$ cat src/rtl/secuencia_run_detector_if.sv
// Bus for the run-length sequence detector: sample/control inputs and
// detection outputs. The master drives the serial stream and controls;
// the detector is the slave.
interface secuencia_run_detector_if #(
    parameter int CNT_W = 8
);
    logic             en;
    logic             w;
    logic [1:0]       mode;
    logic             overlap;
    logic             clr_cnt;
    logic             z;
    logic             det_pulse;
    logic [CNT_W-1:0] det_count;

    modport master (
        output en,
        output w,
        output mode,
        output overlap,
        output clr_cnt,
        input  z,
        input  det_pulse,
        input  det_count
    );

    modport slave (
        input  en,
        input  w,
        input  mode,
        input  overlap,
        input  clr_cnt,
        output z,
        output det_pulse,
        output det_count
    );
endinterface

$ cat src/rtl/secuencia_run_detector.sv
// Parametrised Moore run detector. Tracks the length of the current run of
// equal, qualifying samples on w and flags when it reaches RUN_LEN. Mode
// selects which bit value qualifies (ones, zeros, either, none). Supports
// overlapping/non-overlapping detection and a saturating event counter.
module secuencia_run_detector #(
    parameter int RUN_LEN = 2,
    parameter int CNT_W   = 8
) (
    input  logic                   clk,
    input  logic                   reset,
    secuencia_run_detector_if.slave bus
);
    localparam int RW = $clog2(RUN_LEN + 1);
    localparam logic [RW-1:0]    RUN_MAX = RW'(RUN_LEN);
    localparam logic [CNT_W-1:0] CNT_MAX = {CNT_W{1'b1}};

    typedef enum logic [1:0] {
        MODE_ONES  = 2'b00,
        MODE_ZEROS = 2'b01,
        MODE_ANY   = 2'b10,
        MODE_OFF   = 2'b11
    } mode_e;

    // Whether a sampled bit can extend a run under the given mode.
    function automatic logic qualifies(input mode_e m, input logic bit_v);
        logic q;
        case (m)
            MODE_ONES:  q = bit_v;
            MODE_ZEROS: q = ~bit_v;
            MODE_ANY:   q = 1'b1;
            MODE_OFF:   q = 1'b0;
            default:    q = 1'b0;
        endcase
        return q;
    endfunction

    logic [RW-1:0]    run_r;
    logic             bit_r;
    mode_e            mode_q_r;
    logic             z_r;
    logic             pulse_r;
    logic [CNT_W-1:0] cnt_r;

    mode_e            mode_s;
    logic             qual_s;
    logic [RW-1:0]    next_run_s;
    logic             event_s;
    logic [CNT_W-1:0] next_cnt_s;

    assign mode_s = mode_e'(bus.mode);

    // Next run length, detection event and next counter value.
    always_comb begin
        qual_s     = qualifies(mode_s, bus.w);
        next_run_s = run_r;
        event_s    = 1'b0;
        next_cnt_s = cnt_r;

        if (bus.en) begin
            // A mode change, empty run or bit change starts a fresh run.
            if ((mode_s != mode_q_r) || (run_r == {RW{1'b0}}) || (bus.w != bit_r)) begin
                if (qual_s) begin
                    next_run_s = RW'(1);
                end else begin
                    next_run_s = {RW{1'b0}};
                end
            end else if (run_r < RUN_MAX) begin
                next_run_s = run_r + RW'(1);
            end else begin
                // Run already complete: keep it (overlap) or restart counting.
                if (bus.overlap) begin
                    next_run_s = RUN_MAX;
                end else begin
                    next_run_s = RW'(1);
                end
            end
            event_s = (next_run_s == RUN_MAX);
        end else begin
            next_run_s = run_r;
            event_s    = 1'b0;
        end

        // Clear beats a coincident event; otherwise saturate at all-ones.
        if (bus.clr_cnt) begin
            next_cnt_s = {CNT_W{1'b0}};
        end else if (event_s && (cnt_r != CNT_MAX)) begin
            next_cnt_s = cnt_r + CNT_W'(1);
        end else begin
            next_cnt_s = cnt_r;
        end
    end

    // Run-tracking state: updated only on enabled samples.
    always_ff @(posedge clk) begin
        if (reset) begin
            run_r    <= {RW{1'b0}};
            bit_r    <= 1'b0;
            mode_q_r <= MODE_ONES;
        end else if (bus.en) begin
            run_r    <= next_run_s;
            bit_r    <= bus.w;
            mode_q_r <= mode_s;
        end else begin
            run_r    <= run_r;
            bit_r    <= bit_r;
            mode_q_r <= mode_q_r;
        end
    end

    // Registered outputs: z mirrors run==RUN_LEN, pulse marks each event.
    always_ff @(posedge clk) begin
        if (reset) begin
            z_r     <= 1'b0;
            pulse_r <= 1'b0;
            cnt_r   <= {CNT_W{1'b0}};
        end else begin
            z_r     <= (next_run_s == RUN_MAX);
            pulse_r <= event_s;
            cnt_r   <= next_cnt_s;
        end
    end

    assign bus.z         = z_r;
    assign bus.det_pulse = pulse_r;
    assign bus.det_count = cnt_r;
endmodule

$ cat src/flat_wrapper.sv
// flat-port wrapper written by rule: the top's interface ports become plain ports
module secuencia_run_detector_flat 
#(
    parameter int RUN_LEN = 2,
    parameter int CNT_W   = 8
)
  (clk, reset, bus_en, bus_w, bus_mode, bus_overlap, bus_clr_cnt, bus_z, bus_det_pulse, bus_det_count);
  secuencia_run_detector_if #(.CNT_W(CNT_W)) bus_i ();
  input  logic clk;
  input  logic reset;
  input wire logic [$bits(bus_i.en)-1:0] bus_en;
  input wire logic [$bits(bus_i.w)-1:0] bus_w;
  input wire logic [$bits(bus_i.mode)-1:0] bus_mode;
  input wire logic [$bits(bus_i.overlap)-1:0] bus_overlap;
  input wire logic [$bits(bus_i.clr_cnt)-1:0] bus_clr_cnt;
  output wire logic [$bits(bus_i.z)-1:0] bus_z;
  output wire logic [$bits(bus_i.det_pulse)-1:0] bus_det_pulse;
  output wire logic [$bits(bus_i.det_count)-1:0] bus_det_count;
  assign bus_i.en = bus_en;
  assign bus_i.w = bus_w;
  assign bus_i.mode = bus_mode;
  assign bus_i.overlap = bus_overlap;
  assign bus_i.clr_cnt = bus_clr_cnt;
  assign bus_z = bus_i.z;
  assign bus_det_pulse = bus_i.det_pulse;
  assign bus_det_count = bus_i.det_count;
  secuencia_run_detector #(.RUN_LEN(RUN_LEN), .CNT_W(CNT_W)) u_core (.clk(clk), .reset(reset), .bus(bus_i));
endmodule
$ cat config.mk
export PLATFORM = ihp-sg13g2
export DESIGN_NAME = secuencia_run_detector_flat
export DESIGN_NICKNAME = d
export VERILOG_FILES = /design/src/rtl/secuencia_run_detector_if.sv /design/src/rtl/secuencia_run_detector.sv /design/src/flat_wrapper.sv
export SDC_FILE = /design/constraint.sdc
export NUM_CORES = 1
export LEC_CHECK = 0
export BUFFER_PORTS_ARGS = -buffer_cell sg13g2_buf_4
export CORE_AREA = 18 18 81 84
export CTS_BUF_LIST = sg13g2_buf_2 sg13g2_buf_4 sg13g2_buf_8
export CTS_CLUSTER_SIZE = 8
export DETAILED_ROUTE_END_ITERATION = 8
export DIE_AREA = 0 0 99 102
export GPL_ROUTABILITY_DRIVEN = 0
export SKIP_CTS_REPAIR_TIMING = 1
export SKIP_LAST_GASP = 1
export SLEW_MARGIN = 20
export SYNTH_ARGS = -nofsm -noshare
export SYNTH_HDL_FRONTEND = slang
export SYNTH_SLANG_ARGS = --single-unit
$ cat constraint.sdc
create_clock -name clk -period 2.6 [get_ports clk]
set_input_delay 0.39 -clock clk [delete_from_list [all_inputs] [get_ports clk]]
set_output_delay 0.39 -clock clk [all_outputs]
set_load 0.02 [all_outputs]
==> out/metrics.yaml, run 1 <==
placement:
  port_buffers: 17
  placed_cell_area_um2: 1820
  dp.cells: 125
  post-dp-hpwl_um: 2070
die:
  start_util_pct: 37.1
  ios: 18
  dieArea_um2: 10100
  num_tap_cells: 0
  coreArea_um2: 4010
  die_h_um: 102
  core.rowCount: 17
  fp.dieW_um: 99
setup_path:
  r2r_setup_slack_ns: 1.37
  worstPathMaxFanout: 7
  critPathSlowestCell: "nand4_1"
  start_kind: "primary input"
  cp_slowest_stage_delay_ns: 0.35
  critPathKind: "primary input to register"
  crit_required_ns: 2.64
  crit_chain: "buf_4 -> xnor2_1 -> nand4_1 -> or3_2 -> a221oi_1"
  end_kind: "register"
  critPathArrivalTime_ns: 1.33
clock_tree:
  cts-root-buf: "buf_2"
  clock_sinks: 15
  cts_tree: "done"
  cts_made_buffers: 5
  clock_path_buffers: 2
  path_clk_slew_ns: 0.05
  clk_latency_ns: 0.18
  htreeDepth: 2
final_layout:
  regArea_um2: 735
  fin_area_um2: 1870
  postLayoutCoreUtil_pct: 46.7
  finalNonFillerCells: 131
  fin_nets: 140
  fillCellCount: 250
  multi_input_area_um2: 689
  drive_above_1_share_pct: 17.6
  antennaDiodeCount: 0
  areaGrowthSynthToFinish_pct: 25.9
sta:
  maxSlewViolCount: 0
  post-route-min-period_ns: 1.29
  hold_viol: 0
  fmax_ghz: 0.776
  tightestPinTransition_ns: 0.357
  rsz0062_at_grt: "false"
  skew_ns: 0.00207
  finalCritPeriodShare_pct: 49.5
  setup_viol: 0
  drv_fanout: 0
  fin_tns_setup_ns: 0
  slew_headroom_pct: 85.8
grt:
  grt_use_metal2_pct: 10.7
  use_metal3_pct: 6.76
  grt_pass1_vias: 782
  grt_pass1_wl_um: 4540
  use_metal4_pct: 0
  antenna_found_initial: 0
  overflow: 0
  busiest_layer: "Metal2"
  grt_usage_pct: 4.27
  grt_max_degree: 8
power:
  p_int_uw: 366
  irDropWorstVdd_mv: 1.19
  pwr-share-seq_pct: 73.0
  p_clk_share_pct: 20.9
  netSwitchingPower_uw: 68.0
  p_total_uw: 435
  power.density_nw_per_um2: 232
  p_leak_nw: 139
  swShare_pct: 15.6
  p_comb_share_pct: 6.1
synthesis:
  yosys.area.top_type: "dfrbpq_1"
  synth_xor_area_share_pct: 3.90
  ys_seq_area_share_pct: 49.4
  synth_cell_types: 24
  synth_compound_area_share_pct: 9.02
  ys_ff_latch: 15
  synth_top_area_share_pct: 49.4
  yosys.area_share.simple_pct: 32.2
  synth_area_um2: 1490
  synthMuxAreaShare_pct: 1.22
  syn-mean-instance-area_um2: 15.5
  yosys_warnings: 1
  synth_comb_area_leader: "simple AND/OR/NAND/NOR gates"
  netlist_instances: 96
  synthTopCellsByArea: "dfrbpq_1, nand2_1, a21oi_1"
routing:
  drt_pass1_iterations: 4
  final_antenna_net_count: 0
  wl_per_cell_um: 19.7
  wl_um: 2580
  vias: 729
  drc: 0
  initialDrtViolationCount: 46
  via_per_inst: 5.56
min_path:
  hold_path.class: "register to register"
job:
  cap_violations: 0
outcome:
  status: "finished, final reports clean"
## power groups by stage
| stage | clock [mW] | sequential, mW | combinational [mW] |
|---|---|---|---|
| floorplan | 0 | 0.322 | 0.0157 |
| global placement | 0 | 0.322 | 0.0257 |
| detailed placement | 0 | 0.322 | 0.0260 |
| CTS | 0.0964 | 0.317 | 0.0261 |
| global route | 0.109 | 0.317 | 0.0301 |
| finish | 0.0909 | 0.317 | 0.0263 |
## metrics by stage
stage                     setup slack, ns  hold WS (ns)
after floorplan                      1.36         0.287
after global placement               1.17         0.304
after detailed placement             1.13         0.314
after CTS                            1.34         0.329
after global routing                 1.24         0.346
final                                1.31         0.322
## worst paths after layout
| path | startpoint | to | cells past startpoint |
|---|---|---|---|
| max | bus_mode[1] | u_core.bus.det_count[5] | 5 |
| min | u_core.mode_q_r[0] | u_core.mode_q_r[0] | 2 |
| max reg2reg | u_core.run_r[1] | u_core.bus.det_count[5] | 4 |
| min reg2reg | u_core.mode_q_r[0] | u_core.mode_q_r[0] | 2 |
## routing by layer
| metal | part of all wire [%] | wire length [um] | up-vias |
|---|---|---|---|
| Metal3 | 46 | 1190 | 13 |
| Metal2 | 51 | 1310 | 312 |
| Metal5 | 0 | 0 | - |
| Metal4 | 3.1 | 81 | 0 |
| Metal1 | - | - | 404 |
## area by class of cell
cell class / instances / area share (%)
clock buffer: 5 / 2.42
clock inverter: 1 / 0.291
inverter: 5 / 1.45
multi-input combinational: 71 / 36.8
sequential: 15 / 39.2
tie: 15 / 5.81
timing repair buffer: 19 / 14.0
## critical path, delay by kind of cell
kind	cells	cell delay (ns)
AND/OR/NAND/NOR	2	0.62
AO/OA/AOI/OAI	1	0.16
XOR/XNOR	1	0.09
buffers and inverters	1	0.07
## flip-flops by register name (all words and copies together) (netlist names)
name	cells
u_core.bus.det_count	8
u_core.mode_q_r	2
u_core.run_r	2
u_core.bit_r	1
u_core.bus.det_pulse	1
u_core.bus.z	1
## cells in the mapped netlist
cell / count
inv_1: 5
nand2b_1: 2
nand2_1: 13
nand4_1: 2
a21oi_1: 8
or2_1: 2
dfrbpq_1: 15
and3_1: 2
xor2_1: 1
o21ai_1: 2
nor2b_1: 1
or4_1: 1
nor2_1: 9
a221oi_1: 3
nor3_1: 8
xnor2_1: 3
and4_1: 2
tiehi: 1
buf_1: 4
mux2_1: 1
nor4_1: 3
and2_1: 2
or3_2: 1
nand3_1: 5
## cell usage in the layout, fill, tap and decap left out, types with 3 or more instances in the layout
master and n:
buf_4 17, dfrbpq_1 15, tiehi 15, nand2_1 13, nor2_1 9, a21oi_1 8, nor3_1 8, inv_1 6
nand3_1 5, buf_2 5, xnor2_1 3, a221oi_1 3, nor4_1 3
## cells by family (layout without fill, tap and decap cells)
family | Yosys count | after routing
other cells | 1 | 15
xor+xnor | 4 | 4
simple gates | 53 | 53
flops | 15 | 15
compound gates | 13 | 13
buf+inv | 9 | 30
mux | 1 | 1
Power figures use the tool's default switching activity.
==> run 2, diff against run 1 <==
==> constraint.sdc (replaced) <==
create_clock -name clk -period 1.2 [get_ports clk]
set_input_delay 0.18 -clock clk [delete_from_list [all_inputs] [get_ports clk]]
set_output_delay 0.18 -clock clk [all_outputs]
set_load 0.02 [all_outputs]
==> run 2 against run 1 <==
  * Critical path depth down 1
  * Clock skew up 0.0085 ns
  * Register-to-register slack worse by 1.2 ns
  * Final cell count up 5.3%
==> out/metrics.yaml, run 2 (synthesis gave the netlist of run 1 again) <==
outcome:
  status: "finished, final reports clean"
routing:
  wl_metal2_um: 1450  # +11%
  initialDrtViolationCount: 51  # +11%
  routed-wl-metal4_um: 61  # -25%
  vias: 748  # +2.6%
  metal3WireLength_um: 1190  # +0.25%
  final_antenna_net_count: 0  # unchanged
  wl_um: 2700  # +4.9%
  via_per_inst: 5.42  # -2.6%
  wl_per_cell_um: 19.6  # -0.39%
  drc: 0  # unchanged
  drt_pass1_iterations: 4  # unchanged
setup_path:
  critPathTopFamily: "simple AND/OR/NAND/NOR gates"
  crit_chain: "and3_1 -> nand3_1 -> nor3_1 -> mux2_1"
  path_depth: 4  # -1
  r2r_setup_slack_ns: 0.15  # -1.22 ns
  cp_slowest_stage_delay_ns: 0.23  # -0.12 ns
  critPathArrivalTime_ns: 1.13  # -0.20 ns
  r2r_end: "u_core.bus.det_count[3]"
  ff2ff_path_depth: 4  # unchanged
  start_kind: "register"
  critPathKind: "register to register"
  critPathSlowestCell: "dfrbpq_1"
  regToRegStartpoint: "u_core.bus.det_count[0]"
  crit_required_ns: 1.28  # -1.36 ns
  end_kind: "register"
  worstPathMaxFanout: 5  # -2
  path_buf_inv: 0  # -1
min_path:
  hold_path.class: "primary input to register"
  holdPathEnd: "u_core.mode_q_r[0]"
  hp-start: "bus_mode[0]"
  hold_path_depth: 3  # +1
final_layout:
  final_common_cell: "buf_4"
  fin_nets: 147  # +5.0%
  largest_reg_flops: 8  # unchanged
  antennaDiodeCount: 0  # unchanged
  drive_above_1_share_pct: 17.4  # -0.17 points
  fin_area_um2: 1930  # +3.1%
  finalNonFillerCells: 138  # +5.3%
  final_cell_mix: "buf_4, dfrbpq_1, tiehi"
  areaGrowthSynthToFinish_pct: 29.8
sta:
  tightestPinTransition_ns: 0.178  # -0.179 ns
  skew_ns: 0.0106  # +0.00851 ns
  slew_headroom_pct: 92.9  # +7.2 points
  setup_ws_ns: 0.147  # -1.17 ns
  fin_tns_setup_ns: 0  # unchanged
  setup_viol: 0  # unchanged
  post-route-min-period_ns: 1.05
  drv_fanout: 0  # unchanged
  rsz0062_at_grt: "false"
  maxSlewViolCount: 0  # unchanged
  hold_viol: 0  # unchanged
  finalCritPeriodShare_pct: 87.8
  fmax_ghz: 0.950
die:
  die_h_um: 102  # unchanged
  core.rowCount: 17  # unchanged
  dieArea_um2: 10100  # unchanged
  ios: 18  # unchanged
  num_tap_cells: 0  # unchanged
  start_util_pct: 37.1  # unchanged
  coreArea_um2: 4010  # unchanged
  fp.dieW_um: 99  # unchanged
placement:
  post-dp-hpwl_um: 2180  # +5.0%
  placed_cell_area_um2: 1870  # +2.4%
  port_buffers: 17  # unchanged
  dp.cells: 131  # +4.8%
  place_ws_ns: 0.0668  # -1.07 ns
clock_tree:
  htreeDepth: 2  # unchanged
  clk_latency_ns: 0.19  # about the same
  cts-root-buf: "buf_2"
  cts_made_buffers: 5  # unchanged
  clock_sinks: 15  # unchanged
  cts_tree: "done"
  path_clk_slew_ns: 0.06  # about the same
  clock_path_buffers: 2  # unchanged
grt:
  grt_pass1_wl_um: 4590  # +1.1%
  grt_max_degree: 8  # unchanged
  overflow: 0  # unchanged
  grt_pass1_vias: 799  # +2.2%
  grt_usage_pct: 4.27  # unchanged
  antenna_found_initial: 0  # unchanged
power:
  power.density_nw_per_um2: 491  # +110%
  p_leak_nw: 138  # -1.0%
  p_total_uw: 947  # +120%
  irDropWorstVdd_mv: 1.51  # +27%
job:
  cap_violations: 0  # unchanged
-- run 2: cell types whose count changed in the layout (fill, tap and decap cells not counted), sizes merged --
cell,previous run,this run
buf,24,31
-- run 2: worst max path at each step --
stage	from	to	slack, ns
3_3_place_gp	bus_mode[1]	u_core.bus.det_count[6]	0.08
5_1_grt	u_core.run_r[1]	u_core.bus.det_count[5]	0.04
3_5_place_dp	bus_mode[1]	u_core.bus.det_count[6]	0.07
4_1_cts	u_core.mode_q_r[1]	u_core.bus.det_count[6]	0.11
2_1_floorplan	u_core.bus.det_count[1]	u_core.bus.det_count[3]	0.14
6_report	u_core.bus.det_count[0]	u_core.bus.det_count[3]	0.15
-- run 2: cell type report --
| cell class | count | area, um2 |
|---|---|---|
| repair buffers | 26 | 319 |
| multi-input cells | 71 | 689 |
| clock buffers | 5 | 45.4 |
| tie cells | 15 | 109 |
| clock inverters | 1 | 5.44 |
| flip-flops and latches | 15 | 735 |
| fillers | 240 | 2080 |
| inverters | 5 | 27.2 |
-- run 2: stage by stage --
| stage | util [%] | hold WS (ns) |
|---|---|---|
| 2_1_floorplan | - | 0.286 |
| 3_3_place_gp | 46.5 | 0.303 |
| 3_5_place_dp | 46.5 | 0.309 |
| 4_1_cts | 47.8 | 0.173 |
| 5_1_grt | 48.1 | 0.158 |
| 6_report | 48.1 | 0.179 |
-- run 2: where the power goes --
group          switching (mW)  internal, mW  total [mW]
clock                   0.116        0.0848       0.201
combinational          0.0331        0.0266      0.0597
sequential            0.00310         0.684       0.687
total                   0.152         0.795       0.947
-- run 2: layer usage --
metal | track usage, % | vias up | part of all wire, %
Metal3 | 6.99 | 16 | 44
Metal1 | - | 418 | -
Metal5 | 0 | - | 0
Metal4 | 0 | 0 | 2.3
Metal2 | 10.4 | 314 | 54
-- run 2: worst min-delay path, stage by stage --
cell and delay [ns]:
buf_4 0.06, nand2_1 0.03, a21oi_1 0.05
